`src/rtl/common_params.sv`:
```
`default_nettype none
// ============================================================================
// Module : common_params
// Brief  : Shared RV32I core types and constants (datapath width, WB mux,
//          memory access size, memory-stage FSM states).
// Rev    : 1.0
// ============================================================================
package common_params;

  localparam int BITS = 32;

  typedef enum logic [1:0] {
    ALU_wbmux      = 2'd0,
    DATA_MEM_wbmux = 2'd1,
    PC4_wbmux      = 2'd2,
    IMM_wbmux      = 2'd3
  } wb_mux_t;

  typedef enum logic [1:0] {
    BYTE_size = 2'd0,
    HALF_size = 2'd1,
    WORD_size = 2'd2
  } mem_size_t;

  typedef enum logic {
    IDLE = 1'b0,
    WAIT = 1'b1
  } mem_state_t;

  // Natural alignment: bytes anywhere, halves on even, words on 4-byte.
  function automatic logic is_aligned(input mem_size_t size, input logic [1:0] addr_lo);
    logic ok;
    ok = 1'b1;
    case (size)
      HALF_size: ok = ~addr_lo[0];
      WORD_size: ok = (addr_lo == 2'b00);
      default:   ok = 1'b1;
    endcase
    return ok;
  endfunction

endpackage
`default_nettype wire

```
`src/rtl/mem_stage_top_load_align.sv`:
```
`default_nettype none
// ============================================================================
// Module : load_align
// Brief  : Selects the addressed byte/half lane of a read word and sign- or
//          zero-extends it to the full datapath width.
// Rev    : 1.0
// ============================================================================
module load_align
  import common_params::*;
(
  input  logic [BITS-1:0] i_rdata,
  input  logic [1:0]      i_addr_lo,
  input  mem_size_t       i_size,
  input  logic            i_unsigned,
  output logic [BITS-1:0] o_data
);

  logic [7:0]  w_byte;
  logic [15:0] w_half;

  always_comb begin
    w_byte = 8'h00;
    w_half = 16'h0000;
    o_data = i_rdata;

    case (i_addr_lo)
      2'd0: w_byte = i_rdata[7:0];
      2'd1: w_byte = i_rdata[15:8];
      2'd2: w_byte = i_rdata[23:16];
      2'd3: w_byte = i_rdata[31:24];
      default: w_byte = 8'h00;
    endcase
    w_half = i_addr_lo[1] ? i_rdata[31:16] : i_rdata[15:0];

    case (i_size)
      BYTE_size: o_data = {{(BITS-8){~i_unsigned & w_byte[7]}}, w_byte};
      HALF_size: o_data = {{(BITS-16){~i_unsigned & w_half[15]}}, w_half};
      default:   o_data = i_rdata;
    endcase
  end

endmodule
`default_nettype wire

```
`src/rtl/mem_stage_top.sv`:
```
`default_nettype none
// ============================================================================
// Module : mem_stage_top
// Brief  : RV32I memory stage: data-memory req/ack handshake with stall,
//          store lane generation, load alignment and the MEM/WB register.
// Rev    : 1.0
// ============================================================================
module mem_stage_top
  import common_params::*;
(
  input  logic            clk,
  input  logic            rst,
  input  logic            EX_MEM_VALID,
  input  logic [BITS-1:0] EX_MEM_EXECUTE_OUT,
  input  logic [BITS-1:0] EX_MEM_STORE_DATA,
  input  logic            EX_MEM_MEM_RD,
  input  logic            EX_MEM_MEM_WR,
  input  mem_size_t       EX_MEM_MEM_SIZE,
  input  logic            EX_MEM_MEM_UNSIGNED,
  input  wb_mux_t         EX_MEM_WB_SRC_SEL,
  input  logic [4:0]      EX_MEM_RD,
  input  logic            EX_MEM_REG_WR,
  output logic            DMEM_REQ,
  output logic            DMEM_WE,
  output logic [BITS-1:0] DMEM_ADDR,
  output logic [3:0]      DMEM_BE,
  output logic [BITS-1:0] DMEM_WDATA,
  input  logic [BITS-1:0] DMEM_RDATA,
  input  logic            DMEM_ACK,
  output logic            MEM_STALL,
  output logic            MEM_WB_VALID,
  output logic            MEM_WB_REG_WR,
  output logic [4:0]      MEM_WB_RD,
  output wb_mux_t         MEM_WB_WB_SRC_SEL,
  output logic [BITS-1:0] MEM_WB_MEM_DATA_OUT,
  output logic [BITS-1:0] MEM_WB_EXECUTE_OUT,
  output logic            MEM_WB_MISALIGN
);

  mem_state_t      r_state;
  mem_state_t      w_state_next;
  logic            w_is_mem;
  logic            w_aligned;
  logic            w_access;
  logic            w_misalign;
  logic            w_req;
  logic            w_stall;
  logic [3:0]      w_be;
  logic [BITS-1:0] w_wdata;
  logic [BITS-1:0] w_load_data;

  logic            r_wb_valid;
  logic            r_wb_reg_wr;
  logic [4:0]      r_wb_rd;
  wb_mux_t         r_wb_sel;
  logic [BITS-1:0] r_wb_mem_data;
  logic [BITS-1:0] r_wb_exec;
  logic            r_wb_misalign;

  assign w_is_mem   = EX_MEM_VALID & (EX_MEM_MEM_RD | EX_MEM_MEM_WR);
  assign w_aligned  = is_aligned(EX_MEM_MEM_SIZE, EX_MEM_EXECUTE_OUT[1:0]);
  assign w_access   = w_is_mem & w_aligned;
  assign w_misalign = w_is_mem & ~w_aligned;

  always_ff @(posedge clk) begin
    if (rst) begin
      r_state <= IDLE;
    end else begin
      r_state <= w_state_next;
    end
  end

  always_comb begin
    w_state_next = r_state;
    w_req        = 1'b0;
    case (r_state)
      IDLE: begin
        w_req = w_access;
        if (w_access && !DMEM_ACK) w_state_next = WAIT;
      end
      WAIT: begin
        w_req = 1'b1;
        if (DMEM_ACK) w_state_next = IDLE;
      end
      default: w_state_next = IDLE;
    endcase
  end

  // Masking with rst keeps memory from completing a request that reset is abandoning.
  assign DMEM_REQ  = w_req & ~rst;
  assign w_stall   = DMEM_REQ & ~DMEM_ACK;
  assign MEM_STALL = w_stall;

  always_comb begin
    w_be    = 4'b1111;
    w_wdata = EX_MEM_STORE_DATA;
    if (EX_MEM_MEM_WR) begin
      case (EX_MEM_MEM_SIZE)
        BYTE_size: begin
          w_be    = 4'b0001 << EX_MEM_EXECUTE_OUT[1:0];
          w_wdata = {4{EX_MEM_STORE_DATA[7:0]}};
        end
        HALF_size: begin
          w_be    = EX_MEM_EXECUTE_OUT[1] ? 4'b1100 : 4'b0011;
          w_wdata = {2{EX_MEM_STORE_DATA[15:0]}};
        end
        default: begin
          w_be    = 4'b1111;
          w_wdata = EX_MEM_STORE_DATA;
        end
      endcase
    end
  end

  assign DMEM_WE    = DMEM_REQ & EX_MEM_MEM_WR;
  assign DMEM_ADDR  = {EX_MEM_EXECUTE_OUT[BITS-1:2], 2'b00};
  assign DMEM_BE    = w_be;
  assign DMEM_WDATA = w_wdata;

  load_align u_load_align (
    .i_rdata    (DMEM_RDATA),
    .i_addr_lo  (EX_MEM_EXECUTE_OUT[1:0]),
    .i_size     (EX_MEM_MEM_SIZE),
    .i_unsigned (EX_MEM_MEM_UNSIGNED),
    .o_data     (w_load_data)
  );

  // A stalled cycle inserts a bubble; payload fields simply hold.
  always_ff @(posedge clk) begin
    if (rst) begin
      r_wb_valid    <= 1'b0;
      r_wb_reg_wr   <= 1'b0;
      r_wb_rd       <= 5'd0;
      r_wb_sel      <= ALU_wbmux;
      r_wb_mem_data <= '0;
      r_wb_exec     <= '0;
      r_wb_misalign <= 1'b0;
    end else if (w_stall) begin
      r_wb_valid    <= 1'b0;
      r_wb_reg_wr   <= 1'b0;
      r_wb_misalign <= 1'b0;
    end else begin
      r_wb_valid    <= EX_MEM_VALID;
      r_wb_reg_wr   <= EX_MEM_VALID & EX_MEM_REG_WR & ~w_misalign;
      r_wb_rd       <= EX_MEM_RD;
      r_wb_sel      <= EX_MEM_WB_SRC_SEL;
      r_wb_mem_data <= (w_access & EX_MEM_MEM_RD) ? w_load_data : '0;
      r_wb_exec     <= EX_MEM_EXECUTE_OUT;
      r_wb_misalign <= w_misalign;
    end
  end

  assign MEM_WB_VALID        = r_wb_valid;
  assign MEM_WB_REG_WR       = r_wb_reg_wr;
  assign MEM_WB_RD           = r_wb_rd;
  assign MEM_WB_WB_SRC_SEL   = r_wb_sel;
  assign MEM_WB_MEM_DATA_OUT = r_wb_mem_data;
  assign MEM_WB_EXECUTE_OUT  = r_wb_exec;
  assign MEM_WB_MISALIGN     = r_wb_misalign;

endmodule
`default_nettype wire

```
`config.mk`:
```
export PLATFORM = asap7
export DESIGN_NAME = mem_stage_top
export DESIGN_NICKNAME = d
export VERILOG_FILES = /design/src/rtl/common_params.sv /design/src/rtl/mem_stage_top_load_align.sv /design/src/rtl/mem_stage_top.sv
export SDC_FILE = /design/constraint.sdc
export NUM_CORES = 1
export LEC_CHECK = 0
export BUFFER_PORTS_ARGS = -buffer_cell BUFx2_ASAP7_75t_R
export CORE_MARGIN = 0.5
export CORE_UTILIZATION = 40
export CORNER = BC
export DETAILED_ROUTE_END_ITERATION = 8
export PLACE_DENSITY = 0.84
export SYNTH_ARGS = -nofsm -noshare
export SYNTH_HDL_FRONTEND = slang
export SYNTH_SLANG_ARGS = --single-unit
export TNS_END_PERCENT = 20
```
`constraint.sdc`:
```
# times in ps, capacitances in fF
create_clock -name clk -period 180 [get_ports clk]
set_clock_uncertainty 5 [all_clocks]
set_input_delay 27 -clock clk [delete_from_list [all_inputs] [get_ports clk]]
set_output_delay 27 -clock clk [all_outputs]
set_load 1 [all_outputs]
```
==> results of run 1 <==
path summary, 6_finish.rpt:
kind | start | to | slack, ps | cells after the start
worst max-delay path | r_state$_SDFF_PP0_ | DMEM_WE | -11 | 5
worst min-delay path | DMEM_RDATA[11] | MEM_WB_MEM_DATA_OUT[11]$_SDFFE_PP0N_ | 2 | 4
worst max register to register | r_state$_SDFF_PP0_ | MEM_WB_REG_WR$_SDFF_PP0_ | 13 | 7
worst min register to register | MEM_WB_MEM_DATA_OUT[8]$_SDFFE_PP0N_ | MEM_WB_MEM_DATA_OUT[8]$_SDFFE_PP0N_ | 30 | 1
logic make-up (layout without fill, tap and decap cells):
logic type,count (synthesis),count (layout),share of synthesized area (%)
simple gates,80,80,12.6
xor+xnor,1,1,0.303
buf+inv,171,497,17.9
flops,75,75,37.9
compound gates,159,159,31.2
other cells,1,2,0.0758
stage by stage:
stage | total power, mW | cells
3_3_place_gp | 1.08 | 795
2_1_floorplan | 0.925 | 488
3_5_place_dp | 1.08 | 795
5_1_grt | 1.67 | 902
6_report | 1.63 | 902
4_1_cts | 1.62 | 900
area by class of cell:
| type | instances | area [µm²] | area share (%) |
|---|---|---|---|
| clock buffer | 10 | 1.36 | 1.55 |
| clock inverter | 6 | 1.36 | 1.55 |
| inverter | 92 | 4.13 | 4.73 |
| multi-input combinational | 240 | 25.6 | 29.3 |
| sequential | 75 | 21.9 | 25.1 |
| tap | 88 | 2.57 | 2.94 |
| tie | 2 | 0.0875 | 0.100 |
| timing repair buffer | 389 | 30.3 | 34.7 |
flip-flops by register name, summed over array words and instances, names as in the netlist:
signal,count
MEM_WB_RD,5
MEM_WB_REG_WR,1
MEM_WB_EXECUTE_OUT,32
r_state,1
MEM_WB_VALID,1
MEM_WB_MEM_DATA_OUT,32
MEM_WB_WB_SRC_SEL,2
MEM_WB_MISALIGN,1
routing by layer:
layer | track usage (%) | wire, µm | vias to the layer above
M1 | - | - | 2303
M2 | 24.5 | 555 | 2938
M3 | 23.7 | 813 | 576
M4 | 4.72 | 239 | 162
M5 | 5.99 | 138 | 0
M6 | 0 | 0 | 0
M7 | 0 | 0 | -
cell usage in the layout (no fill, tap or decap), types with 4 or more instances in the layout:
| cell | synthesis | routed |
|---|---|---|
| OA222x2 | 7 | 7 |
| BUFx2 | 72 | 341 |
| AND2x2 | 29 | 28 |
| DFFHQNx1 | 75 | 75 |
| BUFx3 | 2 | 26 |
| OR2x2 | 14 | 14 |
| OAI22x1 | 8 | 8 |
| AND3x1 | 21 | 21 |
| NAND2x1 | 5 | 4 |
| AO32x1 | 67 | 67 |
| BUFx6f | 2 | 21 |
| BUFx4 | 0 | 9 |
| AO21x1 | 54 | 54 |
| AOI22x1 | 8 | 8 |
| INVx1 | 90 | 89 |
worst reg2reg max path, delay by kind of cell, from the launching register on:
| kind | cells | stage delay [ps] |
|---|---|---|
| DFF | 1 | 38 |
| AOI/OAI and AO/OA | 2 | 37 |
| buffers and inverters | 4 | 57 |
| and+or+nand+nor | 1 | 25 |
cells in the mapped netlist (all sizes together) (7+ instances only):
library cell	count	area (µm²)
OAI22	8	1.17
AOI22	8	1.17
NAND2	7	0.729
AND2	29	2.54
DFFHQN	75	21.9
OA222	7	1.22
AO32	67	7.81
OR2	14	1.22
AND3	21	1.84
BUF	79	6.21
INV	92	4.11
AO21	55	4.83
power by group through the flow:
stage,sequential (mW),combinational [mW],clock [mW]
floorplan,0.689,0.236,0
global placement,0.689,0.393,0
detailed placement,0.690,0.395,0
CTS,0.665,0.441,0.514
global route,0.667,0.465,0.534
finish,0.666,0.448,0.514
repair_timing:
item / in CTS / in global routing
setup buffers: 2 / 0
hold endpoints to repair: 48 / 1
hold buffers: 87 / 1
pin swaps: 1 / 1
cloned: 0 / 1
setup endpoints to repair: 31 / 31
gates resized for setup: 8 / 2
==> out/qor.yml, run 1 <==
status:
  status: "complete, but fails checks"
  violations: "negative setup slack"
power_and_ir_drop:
  switching_power_mw: 0.493
  cellLeakagePower_nw: 52.9
  p_clk_share_pct: 31.6
  powerDensity_mw_per_mm2: 18600
  p_int_mw: 1.13
  power_frac_seq_pct: 40.9
  combinationalPowerShare_pct: 27.5
  ir_drop_uv: 7940
  swShare_pct: 30.3
sta:
  timing.hold.ws_ps: 1.97
  tightestPinTransition_ps: 77.9
  tns_ps: -76.0
  rsz0062_at_grt: "yes"
  setup_slack_ps: -10.8
  timing.fmax_ghz: 5.24
  hold_violations: 0
  slew_viol_final: 0
  min_period_over_period_pct: 106
  min_period_ps: 191
  slew-limit-headroom_pct: 75.7
  setup_viol: 19
critical_path:
  worst_path_most_repeated_cell: "BUFx3"
  critPathTopFamily: "flip-flops"
  crit_slowest_cell: "DFFHQNx1"
  slowest_delay_ps: 38
  critPathMaxFanout: 4
  critPathArrivalTime_ps: 159
  critPathCaptureType: "output port"
  path_cells: "INVx1 > AO21x2 > BUFx3 > AND3x1 > BUFx3"
  cp-start-kind: "flip-flop"
  path_buf_inv: 3
  worstPathRequired_ps: 148
  worstSetupPathType: "reg -> out"
cts:
  clk_latency_ps: 48
  numClockSinks: 75
  cts.path.max_buffers: 2
  htree_levels: 3
  clk_pin_slew_ps: 22
  cts_buffers: 9
  tritoncts: "built"
  cts-root-buf: "BUFx4"
routing:
  drt-pass1-iter-count: 4
  drc: 0
  via_per_inst: 6.63
  drt-initial-drc-count: 164
  ant_nets: 0
  wl_per_cell_um: 1.94
  routed_wl_um: 1750
  vias: 5979
grt:
  grt_max_degree: 48
  gr-usage-all-layers_pct: 12.1
  grt_first_pass_wirelength_um: 2580
  grt_overflow: 0
  grt_pass1_vias: 5591
synth:
  synth-seq-cells: 75
  synth_warnings: 1
  syn_inst: 487
  yosysUniqueCellTypes: 38
  synth_seq_area_share_pct: 37.9
  avgSynthCellArea_um2: 0.119
  netlist_area_um2: 57.7
  ys_dominant_reg_cell: "DFFHQNx1"
  synthArstFlopShare_pct: 0
placed_design:
  pre_cts_slack_ps: -7.50
  dp_hpwl_um: 1250
  place_area_um2: 77.6
  gp_congestion: 0.600
  port_buffers: 255
floorplan:
  core_region_area_um2: 142
  rows: 44
  start_util_pct: 40.7
  die-area_um2: 169
  die_h_um: 13.0
  die_w_um: 13.0
  io_pins: 258
layout:
  syn2layout_area_growth_pct: 51.2
  fin_area_um2: 87.3
  final_util_pct: 61.6
  fillers: 684
  n_antenna_cell: 0
  drive_gt1_share_pct: 57.7
  nets: 922
job:
  max_cap_violations: 0
min_path:
  hold_class: "in -> reg"
No activity file was read; power rests on OpenSTA's default activity.
==> run 2: changes to the inputs <==
--- a/config.mk
+++ b/config.mk
@@ -9,9 +9,9 @@
 export CORE_MARGIN = 0.5
 export CORE_UTILIZATION = 40
 export CORNER = BC
+export CTS_CLUSTER_DIAMETER = 50
 export DETAILED_ROUTE_END_ITERATION = 8
 export PLACE_DENSITY = 0.84
 export SYNTH_ARGS = -nofsm -noshare
 export SYNTH_HDL_FRONTEND = slang
 export SYNTH_SLANG_ARGS = --single-unit
-export TNS_END_PERCENT = 20
==> out/qor.yml, run 2 (same netlist as run 1, synthesis figures left out) <==
status:
  status: "complete, but fails checks"
  violations: "negative setup slack"
critical_path:
  critPathCaptureType: "output port"
  cp-start-kind: "flip-flop"
  timing.rr.start: "r_state$_SDFF_PP0_"
  reg2reg_setup_slack_ps: 9  # -4 ps
  critPathMaxFanout: 4  # unchanged
  worst_path_most_repeated_cell: "BUFx3"
  worstSetupPathType: "reg -> out"
  path_cells: "INVx1 > AO21x2 > BUFx3 > AND3x1 > BUFx3"
  critPathLaunch: "r_state$_SDFF_PP0_"
  worstPathRequired_ps: 148  # about the same
  crit_slowest_cell: "DFFHQNx1"
  slowest_delay_ps: 38  # about the same
  timing.rr.end: "MEM_WB_REG_WR$_SDFF_PP0_"
  critPathArrivalTime_ps: 157  # -2 ps
  r2r_cells: 7  # unchanged
  cp-endpoint: "DMEM_WE"
layout:
  final_util_pct: 61.3  # -0.24 points
  final_common_cell: "BUFx2"
  syn2layout_area_growth_pct: 50.6
  drive_gt1_share_pct: 57.7  # about the same
  fin_area_um2: 87.0  # -0.38%
  n_antenna_cell: 0  # unchanged
  layout_common_cells: "BUFx2 (337), INVx1 (89), DFFHQNx1 (75), AO32x1 (67), AO21x1 (54)"
  nets: 921  # -0.11%
floorplan:
  core_region_area_um2: 142  # unchanged
  die_h_um: 13.0  # unchanged
  rows: 44  # unchanged
  die-area_um2: 169  # unchanged
  io_pins: 258  # unchanged
  die_w_um: 13.0  # unchanged
  start_util_pct: 40.7  # unchanged
grt:
  grt_max_degree: 48  # unchanged
  gr-usage-all-layers_pct: 12.3  # +0.22 points
  grt_overflow: 0  # unchanged
  grt_pass1_vias: 5635  # +0.79%
  grt_first_pass_wirelength_um: 2630  # +2.1%
sta:
  slew_viol_final: 0  # unchanged
  tightestPinTransition_ps: 48.4  # -29.5 ps
  min_period_ps: 189  # -1.82 ps
  timing.fmax_ghz: 5.29  # +0.96%
  setup_viol: 2  # -17
  tns_ps: -12.8  # +63.2 ps
  hold_violations: 0  # unchanged
  setup_slack_ps: -8.96  # +1.82 ps
  min_period_over_period_pct: 105  # -1.0 points
  slew-limit-headroom_pct: 84.9  # +9.2 points
  rsz0062_at_grt: "yes"
placed_design:
  gp_congestion: 0.624  # +4.0%
  place_area_um2: 77.6  # unchanged
  port_buffers: 255  # unchanged
  dp_hpwl_um: 1240  # -0.63%
job:
  max_cap_violations: 0  # unchanged
routing:
  drt-initial-drc-count: 165  # +0.61%
  ant_nets: 0  # unchanged
  vias: 6063  # +1.4%
  wl_m3_um: 826  # +1.6%
  wl_per_cell_um: 1.94  # about the same
  drc: 0  # unchanged
  via_per_inst: 6.73  # +1.5%
  routed_wl_um: 1740  # -0.17%
  drt-pass1-iter-count: 4  # unchanged
  m2Wirelength_um: 568  # +2.3%
  m4WireLength_um: 221  # -7.5%
cts:
  htree_levels: 3  # unchanged
  clk_pin_slew_ps: 19  # -3 ps
  clk_latency_ps: 47  # about the same
  cts.path.max_buffers: 2  # unchanged
  tritoncts: "built"
  cts_buffers: 9  # unchanged
  numClockSinks: 75  # unchanged
  cts-root-buf: "BUFx4"
min_path:
  hold_class: "in -> reg"
power_and_ir_drop:
  powerDensity_mw_per_mm2: 19700  # +5.9%
  ir_drop_uv: 6290  # -21%
  cellLeakagePower_nw: 53.2  # +0.68%
-- run 2: repair_timing --
| item | 4_1_cts | 5_1_grt |
|---|---|---|
| setup endpoints to repair | 11 | 19 |
| pin swaps | 3 | 2 |
| gates resized for setup | 6 | 3 |
| hold buffers | 86 | 0 |
| endpoints found under the hold margin | 47 | 0 |
| setup buffers | 3 | 2 |
-- run 2: worst max-delay path: cells and delay by family (launching register included) --
| kind | cells | cell delay (ps) |
|---|---|---|
| AO/OA/AOI/OAI | 1 | 24 |
| AND/OR/NAND/NOR | 1 | 12 |
| buffers and inverters | 3 | 36 |
| flip-flops | 1 | 38 |
-- run 2: worst min path at each step --
stage                                           endpoint  cells after the start  slack (ps)                            startpoint
floorplan                     MEM_WB_MISALIGN$_SDFF_PP0_                      1          17                                   rst
detailed placement  MEM_WB_MEM_DATA_OUT[15]$_SDFFE_PP0N_                      1          31  MEM_WB_MEM_DATA_OUT[15]$_SDFFE_PP0N_
global route         MEM_WB_MEM_DATA_OUT[6]$_SDFFE_PP0N_                      3         0.6                         DMEM_RDATA[6]
CTS                  MEM_WB_MEM_DATA_OUT[6]$_SDFFE_PP0N_                      3           2                         DMEM_RDATA[6]
finish               MEM_WB_MEM_DATA_OUT[7]$_SDFFE_PP0N_                      4           2                         DMEM_RDATA[7]
global placement     MEM_WB_MEM_DATA_OUT[8]$_SDFFE_PP0N_                      1          30   MEM_WB_MEM_DATA_OUT[8]$_SDFFE_PP0N_
-- run 2: final cells by class --
class	instances	area [µm²]
multi-input combinational	240	25.7
sequential	75	21.9
tap	88	2.57
fill	717	54.8
clock buffer	14	2.33
timing repair buffer	388	30.1
tie	2	0.0875
inverter	92	4.13
clock inverter	2	0.204
-- run 2: report_power, final --
part           total, mW  switching [mW]  internal [mW]  leakage [nW]
Combinational      0.448           0.198          0.250          38.8
Clock              0.601           0.244          0.357          2.26
Sequential         0.668         0.00976          0.658          12.2
-- run 2: metal layers --
metal  part of all wire (%)  global-route usage (%)  vias to the layer above
M4                       13                    4.75                      167
M5                      7.2                    5.61                        0
M2                       33                    24.7                     3041
M6                        0                       0                        0
M1                        -                       -                     2301
M3                       47                    24.8                      554
M7                        0                       0                        -
-- run 2: stage by stage --
stage | instances | total power [mW] | setup slack (ps) | hold WS [ps]
2_1_floorplan | 488 | 0.926 | -5.95 | 17.3
3_3_place_gp | 795 | 1.08 | -7.13 | 30.4
3_5_place_dp | 795 | 1.09 | -8.81 | 30.6
4_1_cts | 899 | 1.71 | -9.75 | 1.52
5_1_grt | 901 | 1.75 | -17.0 | 0.553
6_report | 901 | 1.72 | -8.96 | 2.41
==> run 3: changes to the inputs <==
--- a/config.mk
+++ b/config.mk
@@ -5,13 +5,15 @@
 export SDC_FILE = /design/constraint.sdc
 export NUM_CORES = 1
 export LEC_CHECK = 0
+export ABC_AREA = 1
 export BUFFER_PORTS_ARGS = -buffer_cell BUFx2_ASAP7_75t_R
 export CORE_MARGIN = 0.5
 export CORE_UTILIZATION = 40
 export CORNER = BC
 export CTS_CLUSTER_DIAMETER = 50
 export DETAILED_ROUTE_END_ITERATION = 8
-export PLACE_DENSITY = 0.84
+export GPL_TIMING_DRIVEN = 0
+export PLACE_DENSITY = 0.82
 export SYNTH_ARGS = -nofsm -noshare
 export SYNTH_HDL_FRONTEND = slang
 export SYNTH_SLANG_ARGS = --single-unit
==> out/qor.yml, run 3 <==
synth:
  yosysMostFrequentCell: "INVx1"
  synth_seq_area_share_pct: 33.6  # -4.3 points
  synthTopCellsByCount: "INVx1 (126), NAND2x1 (85), DFFHQNx1 (75)"
  yosys-top-cells-area: "DFFHQNx1 (34%), NAND2x1 (11%), OAI22x1 (8.7%)"
  yosysTopAreaCell: "DFFHQNx1"
  synthArstFlopShare_pct: 0  # unchanged
  netlist_area_um2: 65.2  # +13%
  ys_dominant_reg_cell: "DFFHQNx1"
  synth-seq-cells: 75  # unchanged
  synth.top_cell.area_share_pct: 33.6  # -4.3 points
  syn_inst: 567  # +16%
  avgSynthCellArea_um2: 0.115  # -3.1%
  yosysUniqueCellTypes: 27  # -29%
  synth_warnings: 1  # unchanged
power_and_ir_drop:
  powerDensity_mw_per_mm2: 18100  # -8.6%
  combinationalPowerShare_pct: 27.7  # +1.6 points
  ir_drop_uv: 5080  # -19%
  swShare_pct: 27.5  # +1.2 points
  p_clk_share_pct: 33.9  # -1.1 points
  cellLeakagePower_nw: 57.6  # +8.2%
  switching_power_mw: 0.488  # +7.9%
  p_int_mw: 1.28  # +1.4%
  power_frac_seq_pct: 38.4  # -0.5 points
cts:
  clk_latency_ps: 46  # about the same
  numClockSinks: 75  # unchanged
  htree_levels: 3  # unchanged
  cts-root-buf: "BUFx4"
  cts_buffers: 9  # unchanged
  clk_pin_slew_ps: 17  # about the same
  tritoncts: "built"
  cts.path.max_buffers: 2  # unchanged
critical_path:
  critPathMaxFanout: 2  # -2
  cp-start-kind: "flip-flop"
  worstPathRequired_ps: 148  # about the same
  critPathArrivalTime_ps: 146  # -11 ps
  critPathCaptureType: "output port"
  worstSetupPathType: "reg -> out"
placed_design:
  pre_cts_slack_ps: -59.5  # -50.7 ps
  place_inst: 912  # +15%
  dp_hpwl_um: 1340  # +7.8%
  gp_congestion: 0.602  # -3.6%
  port_buffers: 250  # -2.0%
routing:
  m4WireLength_um: 229  # +3.6%
  drt-initial-drc-count: 85  # -48%
  routed_wl_um: 1790  # +2.7%
  drt-pass1-iter-count: 4  # unchanged
  drc: 0  # unchanged
  ant_nets: 0  # unchanged
  wl_m3_um: 857  # +3.8%
  via_per_inst: 6.00  # -11%
  m2Wirelength_um: 643  # +13%
  vias: 6172  # +1.8%
  wl_per_cell_um: 1.74  # -10%
sta:
  slew-limit-headroom_pct: 82.8  # -2.1 points
  hold_violations: 0  # unchanged
  min_period_over_period_pct: 98.7  # -6.3 points
  setup_slack_ps: 2.33  # +11.3 ps
  min_period_ps: 178  # -11.3 ps
  slew_viol_final: 0  # unchanged
  setup_viol: 0  # -2
  timing.fmax_ghz: 5.63  # +6.4%
  timing.hold.ws_ps: 2.56  # +0.147 ps
  rsz0062_at_grt: "yes"
  tightestPinTransition_ps: 55.0  # +6.58 ps
floorplan:
  die-area_um2: 189  # +12%
  io_pins: 258  # unchanged
  start_util_pct: 40.5  # -0.26 points
  core_region_area_um2: 161  # +14%
  rows: 47  # +6.8%
  die_w_um: 13.8  # +5.8%
  die_h_um: 13.8  # +5.8%
layout:
  fillers: 796  # +11%
  drive_gt1_share_pct: 50.8  # -6.9 points
  layoutNonFillerInstCount: 1029  # +14%
  nets: 1043  # +13%
  final_common_cell: "BUFx2"
  syn2layout_area_growth_pct: 50.5  # about the same
  n_antenna_cell: 0  # unchanged
  layout_common_cells: "BUFx2 (392), INVx1 (124), NAND2x1 (78), DFFHQNx1 (75), OAI22x1 (39)"
grt:
  grt_overflow: 0  # unchanged
  gr-usage-all-layers_pct: 11.6  # -0.72 points
  grt_max_degree: 13  # -73%
  grt_pass1_vias: 6001  # +6.5%
  grt_first_pass_wirelength_um: 2850  # +8.5%
job:
  max_cap_violations: 0  # unchanged
status:
  status: "completed"
min_path:
  hold_class: "in -> reg"
==> run 3: cell types whose count changed after synthesis, moves of 24 or more <==
cell	change
INVx1	+36
NAND2x1	+80
AO32x1	-66
OAI22x1	+31
OAI21x1	+27
AOI21x1	+24
AO21x1	-39
==> run 3: cell type report <==
class                           instances  area (µm²)  area share (%)
Tie cell                                2      0.0875          0.0892
Multi-Input combinational cell        290        32.6            33.2
Timing Repair Buffer                  352        25.9            26.4
Tap cell                               94        2.74            2.79
Inverter                              130        5.96            6.08
Clock buffer                           16        2.57            2.62
Buffer                                 70        6.36            6.48
Sequential cell                        75        21.9            22.3
==> run 3: final timing paths <==
path / start / to / slack [ps] / cells after the start
setup / recovery: r_state$_SDFF_PP0_ / DMEM_WE / 2 / 4
hold / removal: DMEM_RDATA[6] / MEM_WB_MEM_DATA_OUT[6]$_SDFFE_PP0N_ / 3 / 4
setup reg to reg: r_state$_SDFF_PP0_ / MEM_WB_MEM_DATA_OUT[16]$_SDFFE_PP0N_ / 9 / 6
hold reg to reg: MEM_WB_RD[1]$_SDFFE_PP0N_ / MEM_WB_RD[1]$_SDFFE_PP0N_ / 31 / 1
==> run 3: cell families after synthesis <==
group           after synthesis  share of synthesized area, %
simple gates                143                          20.4
flops                        75                          33.6
other cells                   1                        0.0671
compound gates              147                          28.7
buf+inv                     201                          17.3
==> run 3: critical path: stages (launching register included) <==
cell      delay [ps]
DFFHQNx1          43
AND2x2            19
NOR2x2             9
AND2x2            16
BUFx3             12
==> run 3: repair_timing <==
item | CTS | global route
cloned | 0 | 0
gates resized for setup | 13 | 4
setup endpoints to repair | 39 | 13
pin swaps | 4 | 3
setup buffers | 7 | 1
hold buffers | 94 | 0
hold endpoints to repair | 56 | 0
==> run 3: metrics by stage <==
| stage | util [%] | TNS (ps) | total power, mW | area (µm²) |
|---|---|---|---|---|
| floorplan | - | -618 | 0.964 | 66.6 |
| global route | 60.9 | -3.85 | 1.82 | 98.1 |
| detailed placement | 54.4 | -3522 | 1.13 | 87.6 |
| CTS | 60.9 | -8.67 | 1.77 | 98.0 |
| finish | 60.9 | 0 | 1.77 | 98.1 |
| global placement | 54.4 | -3454 | 1.13 | 87.6 |
==> run 3: power groups by stage <==
stage,logic (mW),registers [mW],clock network (mW)
global route,0.510,0.682,0.624
CTS,0.486,0.680,0.607
floorplan,0.263,0.701,0
detailed placement,0.430,0.703,0
global placement,0.429,0.702,0
finish,0.490,0.681,0.600
==> run 3: layer usage <==
layer	share of wire [%]	global-route usage, %
M6	0	0
M5	3.4	2.90
M7	0	0
M2	36	23.7
M3	48	23.6
M4	13	6.04
